$ cat src/rtl/uart_rx_ctrl.sv
// UART receiver control: oversampled start/data/parity/stop framing with
// 3-sample majority voting, frame-end error reporting and break detection.
// All outputs are registered; configuration is latched at start-bit detection.
module uart_rx_ctrl #(
    parameter int DATA_WIDTH = 8,
    parameter int PRESCALE_W = 6
) (
    input  logic                  CLK,
    input  logic                  RST,
    input  logic                  RX_IN,
    input  logic [PRESCALE_W-1:0] prescale,
    input  logic                  parity_enable,
    input  logic                  parity_type,
    input  logic                  stop_bits,
    output logic [DATA_WIDTH-1:0] P_DATA,
    output logic                  data_valid,
    output logic                  parity_error,
    output logic                  stop_error,
    output logic                  break_detect,
    output logic                  busy
);

    typedef enum logic [2:0] {
        ST_IDLE   = 3'd0,
        ST_START  = 3'd1,
        ST_DATA   = 3'd2,
        ST_PARITY = 3'd3,
        ST_STOP   = 3'd4
    } state_t;

    localparam logic [PRESCALE_W-1:0] CNT_ZERO  = {PRESCALE_W{1'b0}};
    localparam logic [PRESCALE_W-1:0] CNT_ONE   = {{(PRESCALE_W-1){1'b0}}, 1'b1};
    localparam logic [DATA_WIDTH-1:0] DATA_ZERO = {DATA_WIDTH{1'b0}};
    localparam logic [DATA_WIDTH-1:0] DATA_ONE  = {{(DATA_WIDTH-1){1'b0}}, 1'b1};
    localparam logic [3:0]            BIT_LAST  = 4'(DATA_WIDTH - 1);

    // Even parity over a data word (1 when the word has an odd number of ones).
    function automatic logic calc_parity(input logic [DATA_WIDTH-1:0] word);
        return ^word;
    endfunction

    // Majority vote of three line samples.
    function automatic logic majority3(input logic a, input logic b, input logic c);
        return (a & b) | (a & c) | (b & c);
    endfunction

    state_t                  state_r;
    logic [PRESCALE_W-1:0]   edge_cnt_r;
    logic [PRESCALE_W-1:0]   presc_r;
    logic [3:0]              bit_cnt_r;
    logic                    par_en_r;
    logic                    par_type_r;
    logic                    stop2_r;
    logic [1:0]              samp_r;
    logic [DATA_WIDTH-1:0]   shift_r;
    logic [DATA_WIDTH-1:0]   p_data_r;
    logic                    par_err_r;
    logic                    stop_err_r;
    logic                    all_low_r;
    logic                    data_valid_r;
    logic                    parity_error_r;
    logic                    stop_error_r;
    logic                    break_detect_r;
    logic                    busy_r;

    logic [PRESCALE_W-1:0]   half_s;
    logic [PRESCALE_W-1:0]   dec_cnt_s;
    logic                    dec_s;
    logic                    last_s;
    logic                    samp_s;
    logic                    bit_s;
    logic                    final_stop_s;
    logic                    exp_par_s;
    logic [DATA_WIDTH-1:0]   mask_s;
    logic                    end_stop_err_s;
    logic                    end_brk_s;

    // Counter landmarks: three samples centred on mid-bit, decision on the last.
    assign half_s    = {1'b0, presc_r[PRESCALE_W-1:1]};
    assign dec_cnt_s = half_s + CNT_ONE;
    assign dec_s     = (edge_cnt_r == dec_cnt_s);
    assign last_s    = (edge_cnt_r == (presc_r - CNT_ONE));
    assign samp_s    = (edge_cnt_r == (half_s - CNT_ONE)) || (edge_cnt_r == half_s) || dec_s;
    // Third vote is the live line value at the decision count.
    assign bit_s     = majority3(samp_r[1], samp_r[0], RX_IN);

    assign final_stop_s   = ~stop2_r | (bit_cnt_r == 4'd1);
    assign exp_par_s      = calc_parity(shift_r) ^ par_type_r;
    assign mask_s         = DATA_ONE << bit_cnt_r;
    assign end_stop_err_s = stop_err_r | ~bit_s;
    // Break needs the first stop bit low; with two stop bits it was folded in earlier.
    assign end_brk_s      = (bit_cnt_r == 4'd0) ? (all_low_r & ~bit_s) : all_low_r;

    // Receive FSM with edge/bit counters, sample shift and registered output pulses.
    always_ff @(posedge CLK or posedge RST) begin
        if (RST) begin
            state_r        <= ST_IDLE;
            edge_cnt_r     <= CNT_ZERO;
            presc_r        <= CNT_ZERO;
            bit_cnt_r      <= 4'd0;
            par_en_r       <= 1'b0;
            par_type_r     <= 1'b0;
            stop2_r        <= 1'b0;
            samp_r         <= 2'b00;
            shift_r        <= DATA_ZERO;
            p_data_r       <= DATA_ZERO;
            par_err_r      <= 1'b0;
            stop_err_r     <= 1'b0;
            all_low_r      <= 1'b0;
            data_valid_r   <= 1'b0;
            parity_error_r <= 1'b0;
            stop_error_r   <= 1'b0;
            break_detect_r <= 1'b0;
            busy_r         <= 1'b0;
        end else begin
            data_valid_r   <= 1'b0;
            parity_error_r <= 1'b0;
            stop_error_r   <= 1'b0;
            break_detect_r <= 1'b0;

            if (state_r != ST_IDLE) begin
                edge_cnt_r <= last_s ? CNT_ZERO : (edge_cnt_r + CNT_ONE);
                if (samp_s) begin
                    samp_r <= {samp_r[0], RX_IN};
                end
            end

            case (state_r)
                ST_IDLE: begin
                    if (!RX_IN) begin
                        state_r    <= ST_START;
                        busy_r     <= 1'b1;
                        edge_cnt_r <= CNT_ZERO;
                        bit_cnt_r  <= 4'd0;
                        presc_r    <= prescale;
                        par_en_r   <= parity_enable;
                        par_type_r <= parity_type;
                        stop2_r    <= stop_bits;
                        par_err_r  <= 1'b0;
                        stop_err_r <= 1'b0;
                        all_low_r  <= 1'b1;
                    end
                end
                ST_START: begin
                    if (dec_s && bit_s) begin
                        state_r    <= ST_IDLE;
                        busy_r     <= 1'b0;
                        edge_cnt_r <= CNT_ZERO;
                    end else if (last_s) begin
                        state_r    <= ST_DATA;
                        edge_cnt_r <= CNT_ZERO;
                        bit_cnt_r  <= 4'd0;
                    end
                end
                ST_DATA: begin
                    if (dec_s) begin
                        shift_r   <= bit_s ? (shift_r | mask_s) : (shift_r & ~mask_s);
                        all_low_r <= all_low_r & ~bit_s;
                    end
                    if (last_s) begin
                        edge_cnt_r <= CNT_ZERO;
                        if (bit_cnt_r == BIT_LAST) begin
                            state_r   <= par_en_r ? ST_PARITY : ST_STOP;
                            bit_cnt_r <= 4'd0;
                        end else begin
                            bit_cnt_r <= bit_cnt_r + 4'd1;
                        end
                    end
                end
                ST_PARITY: begin
                    if (dec_s) begin
                        all_low_r <= all_low_r & ~bit_s;
                        if (bit_s != exp_par_s) begin
                            par_err_r <= 1'b1;
                        end
                    end
                    if (last_s) begin
                        state_r    <= ST_STOP;
                        edge_cnt_r <= CNT_ZERO;
                        bit_cnt_r  <= 4'd0;
                    end
                end
                ST_STOP: begin
                    // Leave at the final decision so a following start bit is not missed.
                    if (final_stop_s && (dec_s || last_s)) begin
                        state_r        <= ST_IDLE;
                        busy_r         <= 1'b0;
                        edge_cnt_r     <= CNT_ZERO;
                        bit_cnt_r      <= 4'd0;
                        data_valid_r   <= ~par_err_r & ~end_stop_err_s;
                        parity_error_r <= par_err_r;
                        stop_error_r   <= end_stop_err_s;
                        break_detect_r <= end_brk_s;
                        if (!par_err_r && !end_stop_err_s) begin
                            p_data_r <= shift_r;
                        end
                    end else begin
                        if (dec_s) begin
                            if (!bit_s) begin
                                stop_err_r <= 1'b1;
                            end
                            if (bit_cnt_r == 4'd0) begin
                                all_low_r <= all_low_r & ~bit_s;
                            end
                        end
                        if (last_s) begin
                            bit_cnt_r <= bit_cnt_r + 4'd1;
                        end
                    end
                end
                default: begin
                    state_r    <= ST_IDLE;
                    busy_r     <= 1'b0;
                    edge_cnt_r <= CNT_ZERO;
                    bit_cnt_r  <= 4'd0;
                end
            endcase
        end
    end

    assign P_DATA       = p_data_r;
    assign data_valid   = data_valid_r;
    assign parity_error = parity_error_r;
    assign stop_error   = stop_error_r;
    assign break_detect = break_detect_r;
    assign busy         = busy_r;

endmodule
$ cat config.mk
export PLATFORM = ihp-sg13g2
export DESIGN_NAME = uart_rx_ctrl
export DESIGN_NICKNAME = d
export VERILOG_FILES = /design/src/rtl/uart_rx_ctrl.sv
export SDC_FILE = /design/constraint.sdc
export NUM_CORES = 1
export LEC_CHECK = 0
export ABC_AREA = 1
export BUFFER_PORTS_ARGS = -buffer_cell sg13g2_buf_2
export CORE_ASPECT_RATIO = 1.2
export CORE_MARGIN = 20
export CORE_UTILIZATION = 40
export CTS_CLUSTER_DIAMETER = 80
export DETAILED_ROUTE_END_ITERATION = 16
export PLACE_DENSITY_LB_ADDON = 0.25
export SLEW_MARGIN = 20
export SYNTH_ARGS = -nofsm -noshare
export SYNTH_HDL_FRONTEND = slang
export SYNTH_SLANG_ARGS = --single-unit
$ cat constraint.sdc
create_clock -name CLK -period 4.4 [get_ports CLK]
set_input_delay 0.44 -clock CLK [delete_from_list [all_inputs] [get_ports CLK]]
set_output_delay 0.44 -clock CLK [all_outputs]
set_load 0.005 [all_outputs]
==> reports/metrics.yaml, run 1 <==
sta:
  period_minus_slack_ns: 1.87
  worst_slack_ns: 2.53
  period_share_pct: 42.4
  drv_fanout: 0
  relSlewSlack_pct: 81.2
  rsz0062_at_grt: "false"
  hold_viol_final: 0
  worst_pin_slew_ns: 0.472
  hold-worst-slack_ns: 0.292
  setup_viol_count_final: 0
  setup_tns_ns: 0
  skew_ns: 0.00593
  max_freq_ghz: 0.536
  drv_slew: 0
die:
  die_h_um: 161
  dieWidth_um: 141
  core_area_mm2: 0.0118
  initial_core_util_pct: 41.5
  tap-cell-count: 0
  row_count: 31
  ios: 25
  die-area_mm2: 0.0227
power:
  ir_drop_mv: 4.20
  power.density_mw_per_mm2: 288
  fin_total_pwr_mw: 1.51
  p_leak_nw: 426
drt:
  drt-vias-per-instance: 5.77
  routed_wl_mm: 8.00
  dr_total_vias: 2141
  drt-initial-drc-count: 97
  drt_first_pass_iters: 4
  wl_per_cell_um: 21.6
  drc: 0
  ant_nets: 0
yosys:
  synth.top_cell.area_share_pct: 48.2
  netlist_instances: 329
  netlist_area_mm2: 0.00488
  synth_area_leader_cell: "dfrbpq_1"
  netlist_top_cells_area: "dfrbpq_1, nand2_1, o21ai_1, xnor2_1, inv_1"
  yosys_warnings: 1
  synth-seq-area-share_pct: 48.2
  synth.net_count: 341
  synth.avg_cell_area_um2: 14.8
  synth.distinct_cells: 26
  ys_ff_latch: 48
flow_run:
  timing.max_cap.violations: 0
critical_path:
  crit_path_start_kind: "flip-flop"
  crit_arrival_ns: 1.97
  crit_required_ns: 4.50
  crit_start: "presc_r[2]"
  regToRegSetupSlack_ns: 2.53
  cp_max_fo: 8
  worst-setup-path-type: "reg -> reg"
  r2r_start: "presc_r[2]"
  critical_path.endpoint_type: "flip-flop"
clock_tree:
  ctsLongestPathBuffers: 2
  cts-buffers-inserted: 9
  htreeDepth: 3
  post_cts.repair.setup_buffers: 0
  cts_tree: "built"
  path_clk_slew_ns: 0.04
  root_buffer: "buf_4"
  ctsResizeCount: 0
  cts_sinks: 48
  hold_buffers: 0
  clock_latency_ns: 0.23
place:
  gp_congestion: 0.475
  dpl.hpwl_mm: 6.44
  dp_slack_ns: 2.55
  place.port_buffers: 24
layout:
  drive_gt1_share_pct: 14.3
  layout_common_cells: "nand2_1, dfrbpq_1, inv_1"
  n_antenna_cell: 0
  area.growth.synth_to_final_pct: 7.55
  fill_cells: 740
  layout.cells.most_common: "nand2_1"
  nets: 385
grt:
  antenna_found_initial: 0
  grt_pass1_wl_mm: 13.1
  grt.overflow.total: 0
  grt_usage_pct: 5.14
  grt_max_degree: 9
  grt_pass1_vias: 2158
status:
  outcome: "completed"
min_path:
  hold_path.class: "reg -> reg"
  min_from: "P_DATA[0]"
## power breakdown
group	internal (mW)	switching, mW
sequential	0.748	0.0669
clock	0.0752	0.0906
combinational	0.211	0.318
total	1.04	0.475
## Yosys cell counts (all sizes together)
library cell / number
a22oi: 1
a21o: 2
nor4: 5
nand2: 73
mux2: 6
xor2: 6
inv: 47
nand2b: 1
and2: 2
nand3: 13
nand4: 4
buf: 3
o21ai: 38
or4: 1
nor3: 2
nor2: 36
xnor2: 21
dfrbpq: 48
a21oi: 17
nor2b: 3
## final timing paths
path                                 end  depth (start not counted)
min                            P_DATA[0]                          2
max                            P_DATA[6]                         14
min in group asynchronous   parity_error                          2
min reg2reg                    P_DATA[0]                          2
max in group asynchronous  edge_cnt_r[4]                          5
max reg2reg                    P_DATA[6]                         14
## final cells by class
class,instances,area (µm²),area share [%]
clock buffers,9,131,2.49
inverters,47,258,4.91
multi-input cells,231,2200,41.9
flip-flops and latches,48,2350,44.8
repair buffers,36,305,5.81
## through the flow
stage,std cells,utilization [%],area [µm²]
after floorplan,329,-,4880
after global placement,362,43.5,5110
after detailed placement,362,43.5,5110
after CTS,371,44.6,5240
after global routing,371,44.6,5240
final,371,44.6,5240
## kinds of logic (layout without fill, tap and decap cells)
kind of cell	Yosys count	in the layout	synth area share, %
XOR/XNOR	27	27	8.04
AO/OA/AOI/OAI	58	58	11.0
AND/OR/NAND/NOR	140	140	23.9
flip-flops	48	48	48.2
buffers and inverters	50	92	6.66
multiplexers	6	6	2.23
## worst max-delay path: stages (launching register included)
cell and delay, ns:
dfrbpq_1 0.27, nand2_2 0.11, nor2_2 0.10, nand2_2 0.07, o21ai_1 0.13, nor2_1 0.07
nor2_2 0.06, nand2_2 0.12, nand2_2 0.06, nand2_2 0.06, nor2_2 0.07, nand4_1 0.17
buf_1 0.17, buf_1 0.15, o21ai_1 0.10
## per-layer routing
layer,vias up,track usage [%],wire length (µm)
Metal5,-,0,0
Metal3,30,6.96,2950
Metal4,0,0,141
Metal2,934,14.5,4910
Metal1,1177,-,-
## state kept, by name, summed over array words and instances (netlist names), 2 cells and up
signal	count
P_DATA	8
bit_cnt_r	4
edge_cnt_r	6
presc_r	6
samp_r	2
shift_r	8
state_r	3
No activity file was read; power rests on OpenSTA's default activity.
==> run 2: changes to the inputs <==
- clock period: 4.4 -> 1.94 ns (I/O delays scaled with it)
==> run 2 against run 1 <==
Non-clock buffer count rose by 2. Utilization increased by 0.14 points. Largest cell class unchanged. Count of clock-buffer cells in the layout stayed put. Worst setup slack worse by 2.3 ns. Sequential cell count unchanged. Critical endpoint is now P_DATA[5]. Register-to-register slack got worse by 2.3 ns.
==> reports/metrics.yaml, run 2 (synthesis results as in run 1) <==
place:
  place_inst: 364
  dpl.hpwl_mm: 6.55
  gp_congestion: 0.478
  place.port_buffers: 24
sta:
  max_freq_ghz: 0.572
  rsz0062_at_grt: "false"
  hold-worst-slack_ns: 0.126
  skew_ns: 0.00467
  worst_pin_slew_ns: 0.259
  relSlewSlack_pct: 89.7
  drv_slew: 0
  setup_tns_ns: 0
  setup_viol_count_final: 0
  period_minus_slack_ns: 1.75
  period_share_pct: 90.1
  hold_viol_final: 0
  drv_fanout: 0
die:
  die_h_um: 161
  die-area_mm2: 0.0227
  dieWidth_um: 141
  row_count: 31
  core_area_mm2: 0.0118
  initial_core_util_pct: 41.5
  ios: 25
  tap-cell-count: 0
critical_path:
  cp_max_fo: 8
  crit_top_cell: "nand2_2"
  crit_start: "presc_r[2]"
  critical_path.endpoint_type: "flip-flop"
  crit_arrival_ns: 1.85
  reg2reg_depth: 13
  cp_slowest_cell: "dfrbpq_1"
  crit_path_start_kind: "flip-flop"
  worstPathCellList: "nor2_2 -> nand4_1 -> xnor2_1 -> nand2_2 -> nor2b_2 -> nand2_2 -> nand2_2 -> nand2_2 -> nor2_2 -> nand4_1 -> buf_1 -> buf_1 -> o21ai_1"
  crit_required_ns: 2.05
  r2r_start: "presc_r[2]"
  cp_num_cells: 13
  worst-setup-path-type: "reg -> reg"
  critical_path.top_delay_family: "simple AND/OR/NAND/NOR gates"
  critPathBufInv: 2
  cp_slowest_stage_delay_ns: 0.25
flow_run:
  timing.max_cap.violations: 0
layout:
  layout_common_cells: "nand2_1, dfrbpq_1, inv_1"
  n_antenna_cell: 0
  layout.cells.most_common: "nand2_1"
  fill_cells: 752
  fin_cells: 373
  area.growth.synth_to_final_pct: 7.89
  drive_gt1_share_pct: 14.5
  nets: 387
  post-route-util_pct: 44.7
power:
  p_switching_mw: 1.09
  p_leak_nw: 422
  p_sw_share_pct: 31.7
  clkPwrFrac_pct: 10.9
  p_seq_share_pct: 53.7
  combPwrFrac_pct: 35.4
  power.density_mw_per_mm2: 655
  ir_drop_mv: 7.84
  p_int_mw: 2.35
clock_tree:
  hold_buffers: 0
  cts-buffers-inserted: 9
  ctsResizeCount: 0
  cts_sinks: 48
  clock_latency_ns: 0.23
  root_buffer: "buf_4"
  ctsLongestPathBuffers: 2
  post_cts.repair.setup_buffers: 0
  path_clk_slew_ns: 0.05
  htreeDepth: 3
  cts_tree: "built"
drt:
  ant_nets: 0
  routed_wl_mm: 8.20
  dr_total_vias: 2183
  drt-initial-drc-count: 97
  wl_per_cell_um: 22.0
  drc: 0
  drt_first_pass_iters: 4
  drt-vias-per-instance: 5.85
grt:
  antenna_found_initial: 0
  grt_pass1_wl_mm: 13.1
  grt.overflow.total: 0
  grt_max_degree: 9
  grt_usage_pct: 5.17
  grt_pass1_vias: 2161
min_path:
  min_from: "prescale[3]"
  hold_path.class: "in -> reg"
  holdPathStages: 3
status:
  outcome: "completed"
## run 2: layer usage
metal	GRT usage [%]	up-vias	wire length, µm
Metal2	14.9	968	4940
Metal3	6.77	33	3030
Metal4	0	0	231
Metal5	0	-	0
Metal1	-	1182	-
## run 2: power by group through the flow
stage	registers, mW	logic (mW)	clock network (mW)
after floorplan	1.83	0.933	0
after global placement	1.86	1.21	0
after detailed placement	1.87	1.22	0
after CTS	1.85	1.23	0.389
after global routing	1.88	1.36	0.429
final	1.85	1.22	0.376
## run 2: worst paths after layout
check                                  end  slack (ns)
worst min-delay path            presc_r[3]        0.13
min in group asynchronous       data_valid        0.31
max in group asynchronous       shift_r[6]        1.21
worst max-delay path             P_DATA[5]        0.19
worst min register to register   P_DATA[6]        0.30
worst max register to register   P_DATA[5]        0.19
## run 2: final cells by class
cell class | count | area (µm²) | area share, %
Inverter | 47 | 258 | 4.90
Sequential cell | 48 | 2350 | 44.7
Clock buffer | 9 | 131 | 2.48
Timing Repair Buffer | 38 | 321 | 6.11
Multi-Input combinational cell | 231 | 2200 | 41.8
## run 2: tightest hold or removal path: stages
cell,delay (ns)
buf_2,0.06
nand2_1,0.04
o21ai_1,0.04
## run 2: stage by stage
step	area (µm²)	total power, mW	worst slack [ns]
5_1_grt	5260	3.67	0.0204
4_1_cts	5260	3.47	0.185
6_report	5260	3.44	0.193
2_1_floorplan	4880	2.76	0.510
3_3_place_gp	5130	3.07	0.247
3_5_place_dp	5130	3.09	0.207
==> run 3: changes to the inputs <==
- MAX_ROUTING_LAYER: unset -> Metal4
==> run 3 against run 2 <==
Total power hardly changed. Die area unchanged. Routed wire length about the same. Sequential cell count is the same. Non-clock buffer count did not move. Critical path depth unchanged. Via count barely moved. Global-route usage is 2.0 points higher. Register-to-register slack about the same.
==> reports/metrics.yaml, run 3 (synthesis results as in run 1) <==
sta:
  setup_viol_count_final: 0
  setup_tns_ns: 0
  hold-worst-slack_ns: 0.125
  skew_ns: 0.00467
  period_share_pct: 89.9
  drv_fanout: 0
  hold_viol_final: 0
  rsz0062_at_grt: "false"
  period_minus_slack_ns: 1.74
  max_freq_ghz: 0.573
  relSlewSlack_pct: 90.0
  drv_slew: 0
  worst_pin_slew_ns: 0.251
status:
  outcome: "completed"
die:
  row_count: 31
  tap-cell-count: 0
  core_area_mm2: 0.0118
  die-area_mm2: 0.0227
  die_h_um: 161
  ios: 25
  initial_core_util_pct: 41.5
  dieWidth_um: 141
critical_path:
  r2r_start: "edge_cnt_r[2]"
  crit_required_ns: 2.05
  cp_max_fo: 8
  critical_path.endpoint_type: "flip-flop"
  crit_arrival_ns: 1.85
  crit_start: "edge_cnt_r[2]"
  rr_endpoint: "P_DATA[5]"
  worst-setup-path-type: "reg -> reg"
  crit_path_start_kind: "flip-flop"
  reg2reg_depth: 13
  regToRegSetupSlack_ns: 0.20
clock_tree:
  clock_latency_ns: 0.23
  cts-buffers-inserted: 9
  htreeDepth: 3
  ctsLongestPathBuffers: 2
  hold_buffers: 0
  path_clk_slew_ns: 0.05
  ctsResizeCount: 0
  cts_tree: "built"
  post_cts.repair.setup_buffers: 0
  cts_sinks: 48
  root_buffer: "buf_4"
layout:
  drive_gt1_share_pct: 14.5
  n_antenna_cell: 0
  layout.cells.most_common: "nand2_1"
  layout_common_cells: "nand2_1, dfrbpq_1, inv_1"
  stdcell_area_mm2: 0.00526
  fill_cells: 752
  post-route-util_pct: 44.7
  nets: 387
  area.growth.synth_to_final_pct: 7.89
grt:
  grt_pass1_wl_mm: 13.1
  grt_usage_pct: 7.17
  grt.overflow.total: 0
  grt_pass1_vias: 2180
  antenna_found_initial: 0
  grt_max_degree: 9
power:
  clkPwrFrac_pct: 11.0
  p_seq_share_pct: 53.6
  fin_total_pwr_mw: 3.45
  ir_drop_mv: 7.93
  p_sw_share_pct: 31.8
  p_leak_nw: 422
  power.density_mw_per_mm2: 655
  combPwrFrac_pct: 35.4
  p_switching_mw: 1.10
  p_int_mw: 2.35
place:
  postPlaceCellArea_mm2: 0.00513
  dpl.hpwl_mm: 6.55
  gp_congestion: 0.589
  place.port_buffers: 24
drt:
  metal2_length_mm: 5.02
  drt-vias-per-instance: 5.86
  routed_wl_mm: 8.19
  dr_total_vias: 2184
  wl_metal4_um: 157
  metal3_length_mm: 3.01
  wl_per_cell_um: 21.9
  drt-initial-drc-count: 93
  drc: 0
  ant_nets: 0
  drt_first_pass_iters: 4
min_path:
  holdPathEnd: "presc_r[3]"
  min_from: "prescale[3]"
  holdPathStages: 3
  hold_path.class: "in -> reg"
flow_run:
  timing.max_cap.violations: 0
run 3: cell counts in the layout (fill, tap and decap cells not counted):
No cell type changed its count.
run 3: cell type report:
type / count / area (µm²) / area share [%]
Sequential cell: 48 / 2350 / 44.7
Multi-Input combinational cell: 231 / 2200 / 41.8
Timing Repair Buffer: 38 / 321 / 6.11
Inverter: 47 / 258 / 4.90
Clock buffer: 9 / 131 / 2.48
run 3: worst max path at each step:
stage	endpoint	slack [ns]	cells past startpoint
6_report	P_DATA[5]	0.20	13
5_1_grt	P_DATA[6]	0.02	13
3_5_place_dp	P_DATA[5]	0.21	13
4_1_cts	P_DATA[5]	0.19	13
2_1_floorplan	P_DATA[0]	0.51	13
3_3_place_gp	P_DATA[7]	0.25	14
run 3: power by group through the flow:
| stage | registers, mW | logic, mW | clock network [mW] |
|---|---|---|---|
| 2_1_floorplan | 1.83 | 0.933 | 0 |
| 3_3_place_gp | 1.86 | 1.21 | 0 |
| 3_5_place_dp | 1.87 | 1.22 | 0 |
| 4_1_cts | 1.85 | 1.23 | 0.389 |
| 5_1_grt | 1.88 | 1.36 | 0.429 |
| 6_report | 1.85 | 1.22 | 0.378 |
run 3: critical path, stage by stage (launching register included):
cell      delay [ns]
dfrbpq_1        0.27
xnor2_1         0.22
xor2_1          0.11
nor2_1          0.07
nand2_1         0.07
nor2_2          0.06
nand2_2         0.11
nand2_2         0.06
nand2_2         0.06
nor2_2          0.08
nand4_1         0.09
buf_1           0.15
buf_1           0.16
o21ai_1         0.10
run 3: per-layer routing:
| layer | share of wire, % | global-route usage [%] |
|---|---|---|
| Metal5 | 0 | - |
| Metal4 | 1.9 | 0 |
| Metal3 | 37 | 6.77 |
| Metal2 | 61 | 14.9 |
run 3: stage by stage:
step / cells / worst slack (ns)
floorplan: 329 / 0.510
global placement: 364 / 0.247
detailed placement: 364 / 0.207
CTS: 373 / 0.185
global route: 373 / 0.0235
finish: 373 / 0.196
